**src/rtl/bnn_pkg.sv**
```systemverilog
`default_nettype none
// ============================================================================
//  Module   : bnn_pkg
//  Brief    : Shared UART receiver types and default bit timing.
//  Revision : 1.0
// ============================================================================
package bnn_pkg;

    localparam int unsigned c_CLKS_PER_BIT_DEFAULT = 87;  // 10 MHz / 115200

    typedef enum logic [2:0] {
        ST_IDLE      = 3'd0,
        ST_START     = 3'd1,
        ST_DATA      = 3'd2,
        ST_STOP      = 3'd3,
        ST_WAIT_IDLE = 3'd4
    } uart_rx_state_e;

endpackage
`default_nettype wire

```
**src/rtl/uart_rx_if.sv**
```systemverilog
`default_nettype none
// ============================================================================
//  Module   : uart_rx_if
//  Brief    : Byte handshake and status bundle between uart_rx and its consumer.
//  Revision : 1.0
// ============================================================================
interface uart_rx_if;

    logic [7:0] rx_data;
    logic       rx_valid;
    logic       rx_ready;
    logic       rx_busy;
    logic       frame_err;
    logic       overrun_err;

    modport master (
        output rx_data, rx_valid, rx_busy, frame_err, overrun_err,
        input  rx_ready
    );

    modport slave (
        input  rx_data, rx_valid, rx_busy, frame_err, overrun_err,
        output rx_ready
    );

endinterface
`default_nettype wire

```
**src/rtl/sync_2ff.sv**
```systemverilog
`default_nettype none
// ============================================================================
//  Module   : sync_2ff
//  Brief    : Single-bit two-flop synchronizer with configurable reset value.
//  Revision : 1.0
// ============================================================================
module sync_2ff #(
    parameter logic RESET_VAL = 1'b1
) (
    input  logic clk,
    input  logic rst,
    input  logic d_i,
    output logic q_o
);

    logic meta_q;
    logic sync_q;

    always_ff @(posedge clk or posedge rst) begin
        if (rst) begin
            meta_q <= RESET_VAL;
            sync_q <= RESET_VAL;
        end else begin
            meta_q <= d_i;
            sync_q <= meta_q;
        end
    end

    assign q_o = sync_q;

endmodule
`default_nettype wire

```
**src/rtl/uart_rx.sv**
```systemverilog
`default_nettype none
// ============================================================================
//  Module   : uart_rx
//  Brief    : 8N1 UART receiver with one-byte holding register and error pulses.
//  Revision : 1.0
// ============================================================================
module uart_rx
    import bnn_pkg::*;
#(
    parameter int unsigned CLKS_PER_BIT = c_CLKS_PER_BIT_DEFAULT
) (
    input  logic       clk,
    input  logic       rst,
    input  logic       rx,
    uart_rx_if.master  rx_bus
);

    localparam logic [15:0] c_HALF_M1 = 16'(CLKS_PER_BIT / 2) - 16'd1;
    localparam logic [15:0] c_BIT_M1  = 16'(CLKS_PER_BIT) - 16'd1;

    logic           rx_s;
    logic           rx_prev_q;
    uart_rx_state_e state_q,     state_d;
    logic [15:0]    cnt_q,       cnt_d;
    logic [2:0]     bit_idx_q,   bit_idx_d;
    logic [7:0]     shift_q,     shift_d;
    logic           frame_ok_q,  frame_ok_d;
    logic           frame_err_q, frame_err_d;
    logic [7:0]     data_q,      data_d;
    logic           valid_q,     valid_d;
    logic           overrun_q,   overrun_d;

    sync_2ff #(
        .RESET_VAL (1'b1)
    ) u_sync (
        .clk (clk),
        .rst (rst),
        .d_i (rx),
        .q_o (rx_s)
    );

    always_ff @(posedge clk or posedge rst) begin
        if (rst) begin
            rx_prev_q   <= 1'b1;
            state_q     <= ST_IDLE;
            cnt_q       <= '0;
            bit_idx_q   <= '0;
            shift_q     <= '0;
            frame_ok_q  <= 1'b0;
            frame_err_q <= 1'b0;
            data_q      <= '0;
            valid_q     <= 1'b0;
            overrun_q   <= 1'b0;
        end else begin
            rx_prev_q   <= rx_s;
            state_q     <= state_d;
            cnt_q       <= cnt_d;
            bit_idx_q   <= bit_idx_d;
            shift_q     <= shift_d;
            frame_ok_q  <= frame_ok_d;
            frame_err_q <= frame_err_d;
            data_q      <= data_d;
            valid_q     <= valid_d;
            overrun_q   <= overrun_d;
        end
    end

    always_comb begin
        state_d     = state_q;
        cnt_d       = cnt_q;
        bit_idx_d   = bit_idx_q;
        shift_d     = shift_q;
        frame_ok_d  = 1'b0;
        frame_err_d = 1'b0;
        case (state_q)
            ST_IDLE: begin
                if (rx_prev_q && !rx_s) begin
                    state_d = ST_START;
                    cnt_d   = '0;
                end
            end
            ST_START: begin
                // Mid-start-bit check rejects glitches shorter than half a bit
                if (cnt_q == c_HALF_M1) begin
                    cnt_d     = '0;
                    bit_idx_d = '0;
                    state_d   = rx_s ? ST_IDLE : ST_DATA;
                end else begin
                    cnt_d = cnt_q + 16'd1;
                end
            end
            ST_DATA: begin
                if (cnt_q == c_BIT_M1) begin
                    cnt_d   = '0;
                    shift_d = {rx_s, shift_q[7:1]};
                    if (bit_idx_q == 3'd7) begin
                        state_d = ST_STOP;
                    end else begin
                        bit_idx_d = bit_idx_q + 3'd1;
                    end
                end else begin
                    cnt_d = cnt_q + 16'd1;
                end
            end
            ST_STOP: begin
                if (cnt_q == c_BIT_M1) begin
                    cnt_d = '0;
                    if (rx_s) begin
                        state_d    = ST_IDLE;
                        frame_ok_d = 1'b1;
                    end else begin
                        state_d     = ST_WAIT_IDLE;
                        frame_err_d = 1'b1;
                    end
                end else begin
                    cnt_d = cnt_q + 16'd1;
                end
            end
            ST_WAIT_IDLE: begin
                if (rx_s) begin
                    state_d = ST_IDLE;
                end
            end
            default: begin
                state_d = ST_IDLE;
            end
        endcase
    end

    // A good frame is committed one cycle after the stop sample; a same-cycle
    // handshake frees the holding register for the new byte.
    always_comb begin
        data_d    = data_q;
        valid_d   = valid_q;
        overrun_d = 1'b0;
        if (valid_q && rx_bus.rx_ready) begin
            valid_d = 1'b0;
        end
        if (frame_ok_q) begin
            if (!valid_q || rx_bus.rx_ready) begin
                data_d  = shift_q;
                valid_d = 1'b1;
            end else begin
                overrun_d = 1'b1;
            end
        end
    end

    assign rx_bus.rx_data     = data_q;
    assign rx_bus.rx_valid    = valid_q;
    assign rx_bus.rx_busy     = (state_q != ST_IDLE);
    assign rx_bus.frame_err   = frame_err_q;
    assign rx_bus.overrun_err = overrun_q;

endmodule
`default_nettype wire

```
**src/flat_wrapper.sv**
```systemverilog
// flat-port wrapper written by rule: the top's interface ports become plain ports
module uart_rx_flat import bnn_pkg::*;
#(
    parameter int unsigned CLKS_PER_BIT = c_CLKS_PER_BIT_DEFAULT
)
  (clk, rst, rx, rx_bus_rx_data, rx_bus_rx_valid, rx_bus_rx_busy, rx_bus_frame_err, rx_bus_overrun_err, rx_bus_rx_ready);
  uart_rx_if rx_bus_i ();
  input  logic clk;
  input  logic rst;
  input  logic rx;
  output wire logic [$bits(rx_bus_i.rx_data)-1:0] rx_bus_rx_data;
  output wire logic [$bits(rx_bus_i.rx_valid)-1:0] rx_bus_rx_valid;
  output wire logic [$bits(rx_bus_i.rx_busy)-1:0] rx_bus_rx_busy;
  output wire logic [$bits(rx_bus_i.frame_err)-1:0] rx_bus_frame_err;
  output wire logic [$bits(rx_bus_i.overrun_err)-1:0] rx_bus_overrun_err;
  input wire logic [$bits(rx_bus_i.rx_ready)-1:0] rx_bus_rx_ready;
  assign rx_bus_rx_data = rx_bus_i.rx_data;
  assign rx_bus_rx_valid = rx_bus_i.rx_valid;
  assign rx_bus_rx_busy = rx_bus_i.rx_busy;
  assign rx_bus_frame_err = rx_bus_i.frame_err;
  assign rx_bus_overrun_err = rx_bus_i.overrun_err;
  assign rx_bus_i.rx_ready = rx_bus_rx_ready;
  uart_rx #(.CLKS_PER_BIT(CLKS_PER_BIT)) u_core (.clk(clk), .rst(rst), .rx(rx), .rx_bus(rx_bus_i));
endmodule
```
**config.mk**
```make
export PLATFORM = ihp-sg13g2
export DESIGN_NAME = uart_rx_flat
export DESIGN_NICKNAME = d
export VERILOG_FILES = /design/src/rtl/bnn_pkg.sv /design/src/rtl/uart_rx_if.sv /design/src/rtl/sync_2ff.sv /design/src/rtl/uart_rx.sv /design/src/flat_wrapper.sv
export SDC_FILE = /design/constraint.sdc
export NUM_CORES = 1
export LEC_CHECK = 0
export BUFFER_PORTS_ARGS = -buffer_cell sg13g2_buf_2
export CAP_MARGIN = 20
export CORE_UTILIZATION = 33
export DETAILED_ROUTE_END_ITERATION = 8
export PLACE_DENSITY_LB_ADDON = 0.25
export SETUP_SLACK_MARGIN = 0.02
export SLEW_MARGIN = 20
export SYNTH_ARGS = -nofsm -noshare
export SYNTH_HDL_FRONTEND = slang
export SYNTH_SLANG_ARGS = --single-unit
```
**constraint.sdc**
```tcl
create_clock -name clk -period 2.5 [get_ports clk]
set_clock_uncertainty 0.05 [all_clocks]
set_input_delay 0.375 -clock clk [delete_from_list [all_inputs] [get_ports clk]]
set_output_delay 0.375 -clock clk [all_outputs]
set_load 0.02 [all_outputs]
```
==> impl_metrics.env, run 1 <==
export IMPL_post_cts_repair_setup_buffers=0
export IMPL_place_gp_congestion=0.454
export IMPL_rsz0062_at_grt="no"
export IMPL_worst_setup_path_start_kind="flip-flop"
export IMPL_r2r_slack_ps=1060
export IMPL_cts_buffer_depth=2
export IMPL_clock_latency_ps=230
export IMPL_hold_class="flip-flop to flip-flop"
export IMPL_drc=0
export IMPL_fmax_mhz=694
export IMPL_antenna_found_initial=0
export IMPL_max_stage_delay_ps=270
export IMPL_min_period_ps=1440
export IMPL_io_buffers=15
export IMPL_ios=16
export IMPL_setup_ws_ps=1060
export IMPL_fillers=730
export IMPL_cts_clk_slew_worst_paths_ps=50
export IMPL_post_cts_resized=0
export IMPL_rows=28
export IMPL_syn_nets=220
export IMPL_critPathSlowestCell="dfrbpq_1"
export IMPL_initial_core_util_pct=34.2
export IMPL_vias=1565
export IMPL_grt_pass1_vias=1547
export IMPL_grt_use_total_pct=3.89
export IMPL_dp_cells=239
export IMPL_dieArea_sq_um=20700
export IMPL_drive_gt1_share_pct=10.8
export IMPL_status="finished clean"
export IMPL_ant_nets=0
export IMPL_worstPathCellList="nor2b_1, nand4_1, nor3_1, buf_1, mux2_1"
export IMPL_irDropWorstVdd_uv=3090
export IMPL_final_max_slew_violation_count=0
export IMPL_grt_overflow=0
export IMPL_avgRoutedWirePerCell_um=21.8
export IMPL_syn_to_final_growth_pct=8.14
export IMPL_drv_fanout=0
export IMPL_num_antenna_cells=0
export IMPL_drv_cap=0
export IMPL_hold_violations=0
export IMPL_cts_tree="done"
export IMPL_relSlewSlack_pct=87.9
export IMPL_crit_buf_inv=1
export IMPL_netlist_area_sq_um=3920
export IMPL_grt_pass1_wl_um=9240
export IMPL_p_total_w=0.00166
export IMPL_clockRootBuffer="buf_4"
export IMPL_synth_top_cell_area_share_pct=56.2
export IMPL_dp_hpwl_um=4030
export IMPL_routed_wl_um=5480
export IMPL_ys_ff_latch=45
export IMPL_instances_no_fill=251
export IMPL_setup_tns_final_ps=0
export IMPL_die_w_um=144
export IMPL_cp_max_fo=8
export IMPL_p_per_area_nw_per_um2=392
export IMPL_yosys_warnings=1
export IMPL_leakagePower_nw=467
export IMPL_grt_max_degree=9
export IMPL_vias_per_cell=6.24
export IMPL_netlist_instances=216
export IMPL_synthFlopType="dfrbpq_1"
export IMPL_syn_mean_instance_area_sq_um=18.2
export IMPL_synthTopCellsByArea="dfrbpq_1 56%, mux2_1 7.9%, nor2_1 4.8%"
export IMPL_holdBufCountCts=0
export IMPL_setup_worst_path_end_class="flip-flop"
export IMPL_drt_iter0_drc=73
export IMPL_nWellTaps=0
export IMPL_worstMarginPinSlew_ps=303
export IMPL_cts_buffers=9
export IMPL_ys_seq_area_share_pct=56.2
export IMPL_ys_types=25
export IMPL_crit_family="simple AND/OR/NAND/NOR gates"
export IMPL_criticalPathCategory="flip-flop to flip-flop"
export IMPL_dp_slack_ps=1070
export IMPL_finalCritPeriodShare_pct=57.6
export IMPL_drt_pass1_iter_count=4
export IMPL_core_sq_um=11500
export IMPL_setup_viol=0
export IMPL_fp_dieH_um=144
export IMPL_arrival_ps=1500
export IMPL_yosysTopAreaCell="dfrbpq_1"
export IMPL_clkSinkCount=45
export IMPL_h_tree_depth=3
export IMPL_final_nets=254
export IMPL_cp_required_ps=2560
[cell usage after synthesis, types with 2 or more instances]
cell and instances:
a21oi_1 11, nor4_1 8, nor2b_1 7, dfrbpq_1 45
a21o_1 2, nand4_1 4, and3_1 2, buf_2 3
nand2_1 19, mux2_1 17, nand3b_1 2, nor3_1 11
buf_1 3, nand3_1 10, nand2b_1 7, o21ai_1 12
inv_1 11, xnor2_1 10, nor2_1 26
[metal layers]
metal / track usage [%] / part of all wire [%] / wire length (um) / vias to the layer above
Metal4: 0 / 2.0 / 108 / 0
Metal3: 6.93 / 48 / 2620 / 25
Metal1: - / - / - / 849
Metal5: 0 / 0 / 0 / -
Metal2: 8.84 / 50 / 2750 / 691
[area by class of cell]
| cell class | count | area [sq um] | area share, % |
|---|---|---|---|
| Sequential cell | 45 | 2200 | 52.0 |
| Clock buffer | 9 | 131 | 3.08 |
| Inverter | 11 | 59.9 | 1.41 |
| Timing Repair Buffer | 30 | 245 | 5.77 |
| Clock inverter | 3 | 16.3 | 0.385 |
| Multi-Input combinational cell | 153 | 1590 | 37.4 |
[per-stage QoR]
| stage | util [%] | instance area, sq um | hold slack [ps] |
|---|---|---|---|
| final | 36.9 | 4240 | 147 |
| after CTS | 36.9 | 4240 | 149 |
| after floorplan | - | 3920 | 134 |
| after detailed placement | 35.7 | 4100 | 135 |
| after global placement | 35.7 | 4100 | 136 |
| after global routing | 36.9 | 4240 | 155 |
[registers in the layout (all words and copies together), names as in the netlist, 3 cells and up]
register               count
u_core.state_q             3
u_core.shift_q             8
u_core.rx_bus.rx_data      8
u_core.bit_idx_q           3
u_core.cnt_q              16
[final timing paths]
path / startpoint / end / cells after the start
max: u_core.cnt_q[4]$_DFFE_PP0P_ / u_core.shift_q[4]$_DFFE_PP0P_ / 5
min: u_core.u_sync.meta_q$_DFF_PP1_ / u_core.u_sync.q_o$_DFF_PP1_ / 0
max reg2reg: u_core.cnt_q[4]$_DFFE_PP0P_ / u_core.shift_q[4]$_DFFE_PP0P_ / 5
min reg2reg: u_core.u_sync.meta_q$_DFF_PP1_ / u_core.u_sync.q_o$_DFF_PP1_ / 0
max in group asynchronous: rst / u_core.shift_q[2]$_DFFE_PP0P_ / 4
min in group asynchronous: rst / u_core.state_q[0]$_DFFE_PP0P_ / 2
[cells by family after synthesis]
kind of cell	Yosys count	synth area share, %
flip-flops	45	56.2
AO/OA/AOI/OAI	27	6.61
multiplexers	17	7.86
buffers and inverters	18	3.38
AND/OR/NAND/NOR	99	22.2
XOR/XNOR	10	3.70
[layout by cell type, fill, tap and decap left out, types with 4 or more instances in the layout]
master | Yosys | layout
nand2b_1 | 7 | 7
nor2_1 | 26 | 26
o21ai_1 | 12 | 12
mux2_1 | 17 | 17
nand3_1 | 10 | 10
buf_4 | 0 | 9
dfrbpq_1 | 45 | 45
xnor2_1 | 10 | 10
nor2b_1 | 7 | 7
nand2_1 | 19 | 19
nor4_1 | 8 | 8
nor3_1 | 11 | 11
buf_2 | 3 | 15
inv_1 | 11 | 14
buf_1 | 3 | 15
a21oi_1 | 11 | 11
nand4_1 | 4 | 4
[power by group]
| group | internal (W) | switching (W) | total, W |
|---|---|---|---|
| combinational | 0.000103 | 0.000145 | 0.000248 |
| sequential | 0.00106 | 0.0000608 | 0.00112 |
| clock | 0.000136 | 0.000161 | 0.000298 |
Power figures use the tool's default switching activity.
==> run 2, diff against run 1 <==
- clock period: 2.5 -> 1.4 ns (I/O delays scaled with it)
==> impl_metrics.env, run 2 (synthesis results as in run 1) <==
export IMPL_cts_tree="done"
export IMPL_hold_violations=0
export IMPL_dp_cells=253
export IMPL_clockRootBuffer="buf_4"
export IMPL_vias=1604
export IMPL_irDropWorstVdd_uv=10600
export IMPL_max_stage_delay_ps=230
export IMPL_r2r_worst_path_cells=6
export IMPL_rows=28
export IMPL_arrival_ps=1340
export IMPL_cp_max_fo=5
export IMPL_worstMarginPinSlew_ps=301
export IMPL_worstReg2RegEnd="u_core.cnt_q[0]$_DFFE_PP0P_"
export IMPL_setup_viol=0
export IMPL_largest_reg_flops=16
export IMPL_drc=0
export IMPL_vias_per_cell=6.01
export IMPL_setup_worst_path_end_class="flip-flop"
export IMPL_fmax_mhz=785
export IMPL_drt_iter0_drc=90
export IMPL_final_nets=270
export IMPL_hold_path_depth=3
export IMPL_pwr_share_clk_pct=17.0
export IMPL_fillers=719
export IMPL_crit_buf_inv=1
export IMPL_grt_overflow=0
export IMPL_cp_required_ps=1460
export IMPL_whs_endpoint="u_core.rx_bus.overrun_err$_DFF_PP0_"
export IMPL_core_sq_um=11500
export IMPL_worst_setup_path_start_kind="flip-flop"
export IMPL_switching_share_pct=21.7
export IMPL_cts_clk_slew_worst_paths_ps=50
export IMPL_regMostFlops="u_core.cnt_q"
export IMPL_antenna_found_initial=0
export IMPL_min_period_ps=1270
export IMPL_p_sw_w=0.000652
export IMPL_rsz0062_at_grt="yes"
export IMPL_io_buffers=15
export IMPL_grt_use_total_pct=4.16
export IMPL_clkSinkCount=45
export IMPL_grt_pass1_wl_um=9700
export IMPL_die_w_um=144
export IMPL_status="finished clean"
export IMPL_h_tree_depth=3
export IMPL_relSlewSlack_pct=88.0
export IMPL_p_per_area_nw_per_um2=677
export IMPL_avgRoutedWirePerCell_um=22.0
export IMPL_drt_pass1_iter_count=4
export IMPL_place_gp_congestion=0.454
export IMPL_finalCritPeriodShare_pct=91.0
export IMPL_drv_cap=0
export IMPL_drv_fanout=0
export IMPL_final_max_slew_violation_count=0
export IMPL_seqPwrFrac_pct=65.0
export IMPL_grt_max_degree=9
export IMPL_grt_pass1_vias=1635
export IMPL_internal_power_w=0.00235
export IMPL_final_cell_mix="45 x dfrbpq_1, 26 x nor2_1, 24 x buf_1, 19 x nand2_1, 18 x buf_2"
export IMPL_setup_tns_final_ps=0
export IMPL_routed_wl_um=5860
export IMPL_setup_ws_ps=127
export IMPL_num_antenna_cells=0
export IMPL_worstPathCellList="nor4_2, and4_2, nand4_1, buf_4, a21oi_1, o21ai_1"
export IMPL_criticalPathCategory="flip-flop to flip-flop"
export IMPL_syn_to_final_growth_pct=13.0
export IMPL_regArea_sq_um=2200
export IMPL_ant_nets=0
export IMPL_leakagePower_nw=458
export IMPL_crit_family="simple AND/OR/NAND/NOR gates"
export IMPL_power_frac_comb_pct=18.0
export IMPL_fp_dieH_um=144
export IMPL_initial_core_util_pct=34.2
export IMPL_whs_ps=125
export IMPL_cts_buffer_depth=2
export IMPL_ios=16
export IMPL_clock_latency_ps=230
export IMPL_crit_reg2reg_launch="u_core.cnt_q[10]$_DFFE_PP0P_"
export IMPL_hold_class="primary input to flip-flop"
export IMPL_multi_input_area_sq_um=1610
export IMPL_fin_util_pct=38.6
export IMPL_dp_hpwl_um=4370
export IMPL_nWellTaps=0
export IMPL_cts_buffers=9
export IMPL_critPathSlowestCell="dfrbpq_1"
export IMPL_final_common_cell="dfrbpq_1"
export IMPL_instances_no_fill=267
export IMPL_r2r_slack_ps=130
export IMPL_dp_slack_ps=45.1
export IMPL_holdCritStartpoint="rx_bus_rx_ready"
export IMPL_drive_gt1_share_pct=13.1
export IMPL_dieArea_sq_um=20700
## run 2: area by class of cell
type	count	share of cell area [%]
flip-flops and latches	45	49.7
clock buffers	9	2.95
inverters	11	1.35
multi-input cells	153	36.3
clock inverters	3	0.368
repair buffers	46	9.37
## run 2: metrics by stage
| stage | power, W | area, sq um |
|---|---|---|
| 3_5_place_dp | 0.00250 | 4230 |
| 5_1_grt | 0.00315 | 4430 |
| 4_1_cts | 0.00302 | 4380 |
| 3_3_place_gp | 0.00250 | 4230 |
| 2_1_floorplan | 0.00236 | 3920 |
| 6_report | 0.00300 | 4430 |
## run 2: tightest hold or removal path: stages
cell,delay (ps)
buf_2,50
nand2b_1,80
nor2_1,30
## run 2: worst max-delay path by stage
stage	from	to	slack, ps	depth (start not counted)
final	u_core.cnt_q[10]$_DFFE_PP0P_	u_core.cnt_q[0]$_DFFE_PP0P_	130	6
after global routing	u_core.cnt_q[0]$_DFFE_PP0P_	u_core.cnt_q[7]$_DFFE_PP0P_	20	7
after CTS	u_core.cnt_q[10]$_DFFE_PP0P_	u_core.cnt_q[0]$_DFFE_PP0P_	30	5
after detailed placement	u_core.cnt_q[10]$_DFFE_PP0P_	u_core.cnt_q[0]$_DFFE_PP0P_	50	5
after global placement	u_core.cnt_q[10]$_DFFE_PP0P_	u_core.cnt_q[1]$_DFFE_PP0P_	50	5
after floorplan	rst	u_core.bit_idx_q[0]$_DFFE_PP0P_	150	1
## run 2: layer usage
metal   up-vias  track usage, %  routed length, um
Metal1      881               -                  -
Metal2      710            9.90               3100
Metal3       13            7.05               2710
Metal4        0               0                 55
Metal5        -               0                  0
## run 2: what timing repair did
item                                    CTS  global route
endpoints found under the setup margin    0             9
hold buffers                              0             1
setup buffers                             0             1
endpoints found under the hold margin     0             1
resized for setup                         0             2
## run 2: power by group through the flow
stage | Combinational (W) | Sequential, W | Clock (W)
2_1_floorplan | 0.000382 | 0.00198 | 0
3_3_place_gp | 0.000523 | 0.00197 | 0
3_5_place_dp | 0.000527 | 0.00198 | 0
4_1_cts | 0.000530 | 0.00195 | 0.000535
5_1_grt | 0.000606 | 0.00196 | 0.000580
6_report | 0.000540 | 0.00195 | 0.000509
==> run 3, diff against run 2 <==
- BUFFER_PORTS_ARGS: -buffer_cell sg13g2_buf_2 -> default
- DONT_BUFFER_PORTS: default -> 1
==> impl_metrics.env, run 3 (synthesis results as in run 1) <==
export IMPL_status="finished clean"
export IMPL_grt_overflow=0
export IMPL_io_buffers=0
export IMPL_final_max_slew_violation_count=0
export IMPL_regArea_sq_um=2200
export IMPL_drv_fanout=0
export IMPL_die_w_um=144
export IMPL_worstMarginPinSlew_ps=299
export IMPL_setup_viol=0
export IMPL_drv_cap=0
export IMPL_grt_max_degree=9
export IMPL_setup_worst_path_end_class="flip-flop"
export IMPL_vias_per_cell=6.28
export IMPL_fp_dieH_um=144
export IMPL_grt_use_total_pct=4.23
export IMPL_grt_pass1_wl_um=9930
export IMPL_fin_util_pct=37.0
export IMPL_hold_violations=0
export IMPL_cts_clk_slew_worst_paths_ps=50
export IMPL_dpl_cell_area_sq_um=4060
export IMPL_drt_pass1_iter_count=4
export IMPL_routed_wl_um=5860
export IMPL_avgRoutedWirePerCell_um=23.6
export IMPL_fillers=748
export IMPL_cts_buffers=9
export IMPL_core_sq_um=11500
export IMPL_place_gp_congestion=0.453
export IMPL_p_per_area_nw_per_um2=704
export IMPL_largest_reg_flops=16
export IMPL_worstPathCellList="nor2b_1, nand4_1, nor3_1, buf_1, mux2_1"
export IMPL_criticalPathCategory="flip-flop to flip-flop"
export IMPL_final_nets=251
export IMPL_drt_iter0_drc=66
export IMPL_ios=16
export IMPL_vias=1558
export IMPL_relSlewSlack_pct=88.1
export IMPL_setup_tns_final_ps=0
export IMPL_holdCritStartpoint="rx_bus_rx_ready"
export IMPL_ant_nets=0
export IMPL_h_tree_depth=3
export IMPL_nWellTaps=0
export IMPL_multi_input_area_sq_um=1590
export IMPL_cp_max_fo=8
export IMPL_worst_setup_path_start_kind="flip-flop"
export IMPL_arrival_ps=1310
export IMPL_finalCritPeriodShare_pct=89.3
export IMPL_startpoint="u_core.cnt_q[4]$_DFFE_PP0P_"
export IMPL_drc=0
export IMPL_drive_gt1_share_pct=7.26
export IMPL_grt_pass1_vias=1679
export IMPL_clock_latency_ps=230
export IMPL_dp_cells=233
export IMPL_cts_tree="done"
export IMPL_irDropWorstVdd_uv=4900
export IMPL_initial_core_util_pct=34.2
export IMPL_crit_reg2reg_launch="u_core.cnt_q[4]$_DFFE_PP0P_"
export IMPL_antenna_found_initial=0
export IMPL_min_period_ps=1250
export IMPL_final_cell_mix="45 x dfrbpq_1, 26 x nor2_1, 21 x buf_1, 19 x nand2_1, 17 x mux2_1"
export IMPL_dieArea_sq_um=20700
export IMPL_leakagePower_nw=464
export IMPL_hold_class="primary input to flip-flop"
export IMPL_final_common_cell="dfrbpq_1"
export IMPL_syn_to_final_growth_pct=8.19
export IMPL_max_stage_delay_ps=250
export IMPL_critPathSlowestCell="dfrbpq_1"
export IMPL_fmax_mhz=800
export IMPL_rows=28
export IMPL_regMostFlops="u_core.cnt_q"
export IMPL_instances_no_fill=248
export IMPL_dp_hpwl_um=4370
export IMPL_rsz0062_at_grt="no"
export IMPL_crit_family="simple AND/OR/NAND/NOR gates"
export IMPL_clkSinkCount=45
export IMPL_cts_buffer_depth=2
export IMPL_cp_required_ps=1460
export IMPL_num_antenna_cells=0
export IMPL_crit_buf_inv=1
export IMPL_clockRootBuffer="buf_4"
export IMPL_stdcell_area_sq_um=4240
[run 3: metal layers]
layer	GRT usage [%]	up-vias	wire length, um
Metal5	0	-	36
Metal4	0	3	84
Metal3	6.88	13	2620
Metal2	10.5	699	3120
Metal1	-	843	-
[run 3: cell type report]
cell class | count | area share (%)
clock buffers | 9 | 3.08
clock inverters | 3 | 0.385
inverters | 11 | 1.41
multi-input cells | 153 | 37.5
flip-flops and latches | 45 | 51.9
repair buffers | 27 | 5.73
[run 3: report_power, final]
part | internal, W | switching (W)
Clock | 0.000243 | 0.000283
Combinational | 0.000206 | 0.000281
Sequential | 0.00189 | 0.0000869
[run 3: metrics by stage]
stage / power, W / worst slack [ps] / hold WS [ps]
6_report: 0.00299 / 150 / 78.0
5_1_grt: 0.00314 / 20.6 / 52.5
4_1_cts: 0.00301 / 110 / 63.4
3_5_place_dp: 0.00248 / 14.2 / 137
3_3_place_gp: 0.00248 / 74.4 / 137
2_1_floorplan: 0.00236 / 147 / 134
[run 3: path summary, 6_finish.rpt]
path	end	slack, ps	depth (start not counted)
max	u_core.shift_q[3]$_DFFE_PP0P_	150	5
min	u_core.rx_bus.overrun_err$_DFF_PP0_	80	2
max reg2reg	u_core.shift_q[3]$_DFFE_PP0P_	150	5
min reg2reg	u_core.u_sync.q_o$_DFF_PP1_	150	0
max in group asynchronous	u_core.rx_bus.rx_data[6]$_DFFE_PP0P_	720	3
min in group asynchronous	u_core.cnt_q[15]$_DFFE_PP0P_	210	1
[run 3: repair_timing]
action | 4_1_cts | 5_1_grt
hold endpoints to repair | 1 | 0
pin swaps | 1 | 0
resized for setup | 0 | 3
setup buffers | 2 | 0
endpoints found under the setup margin | 2 | 10
hold buffers | 1 | 0
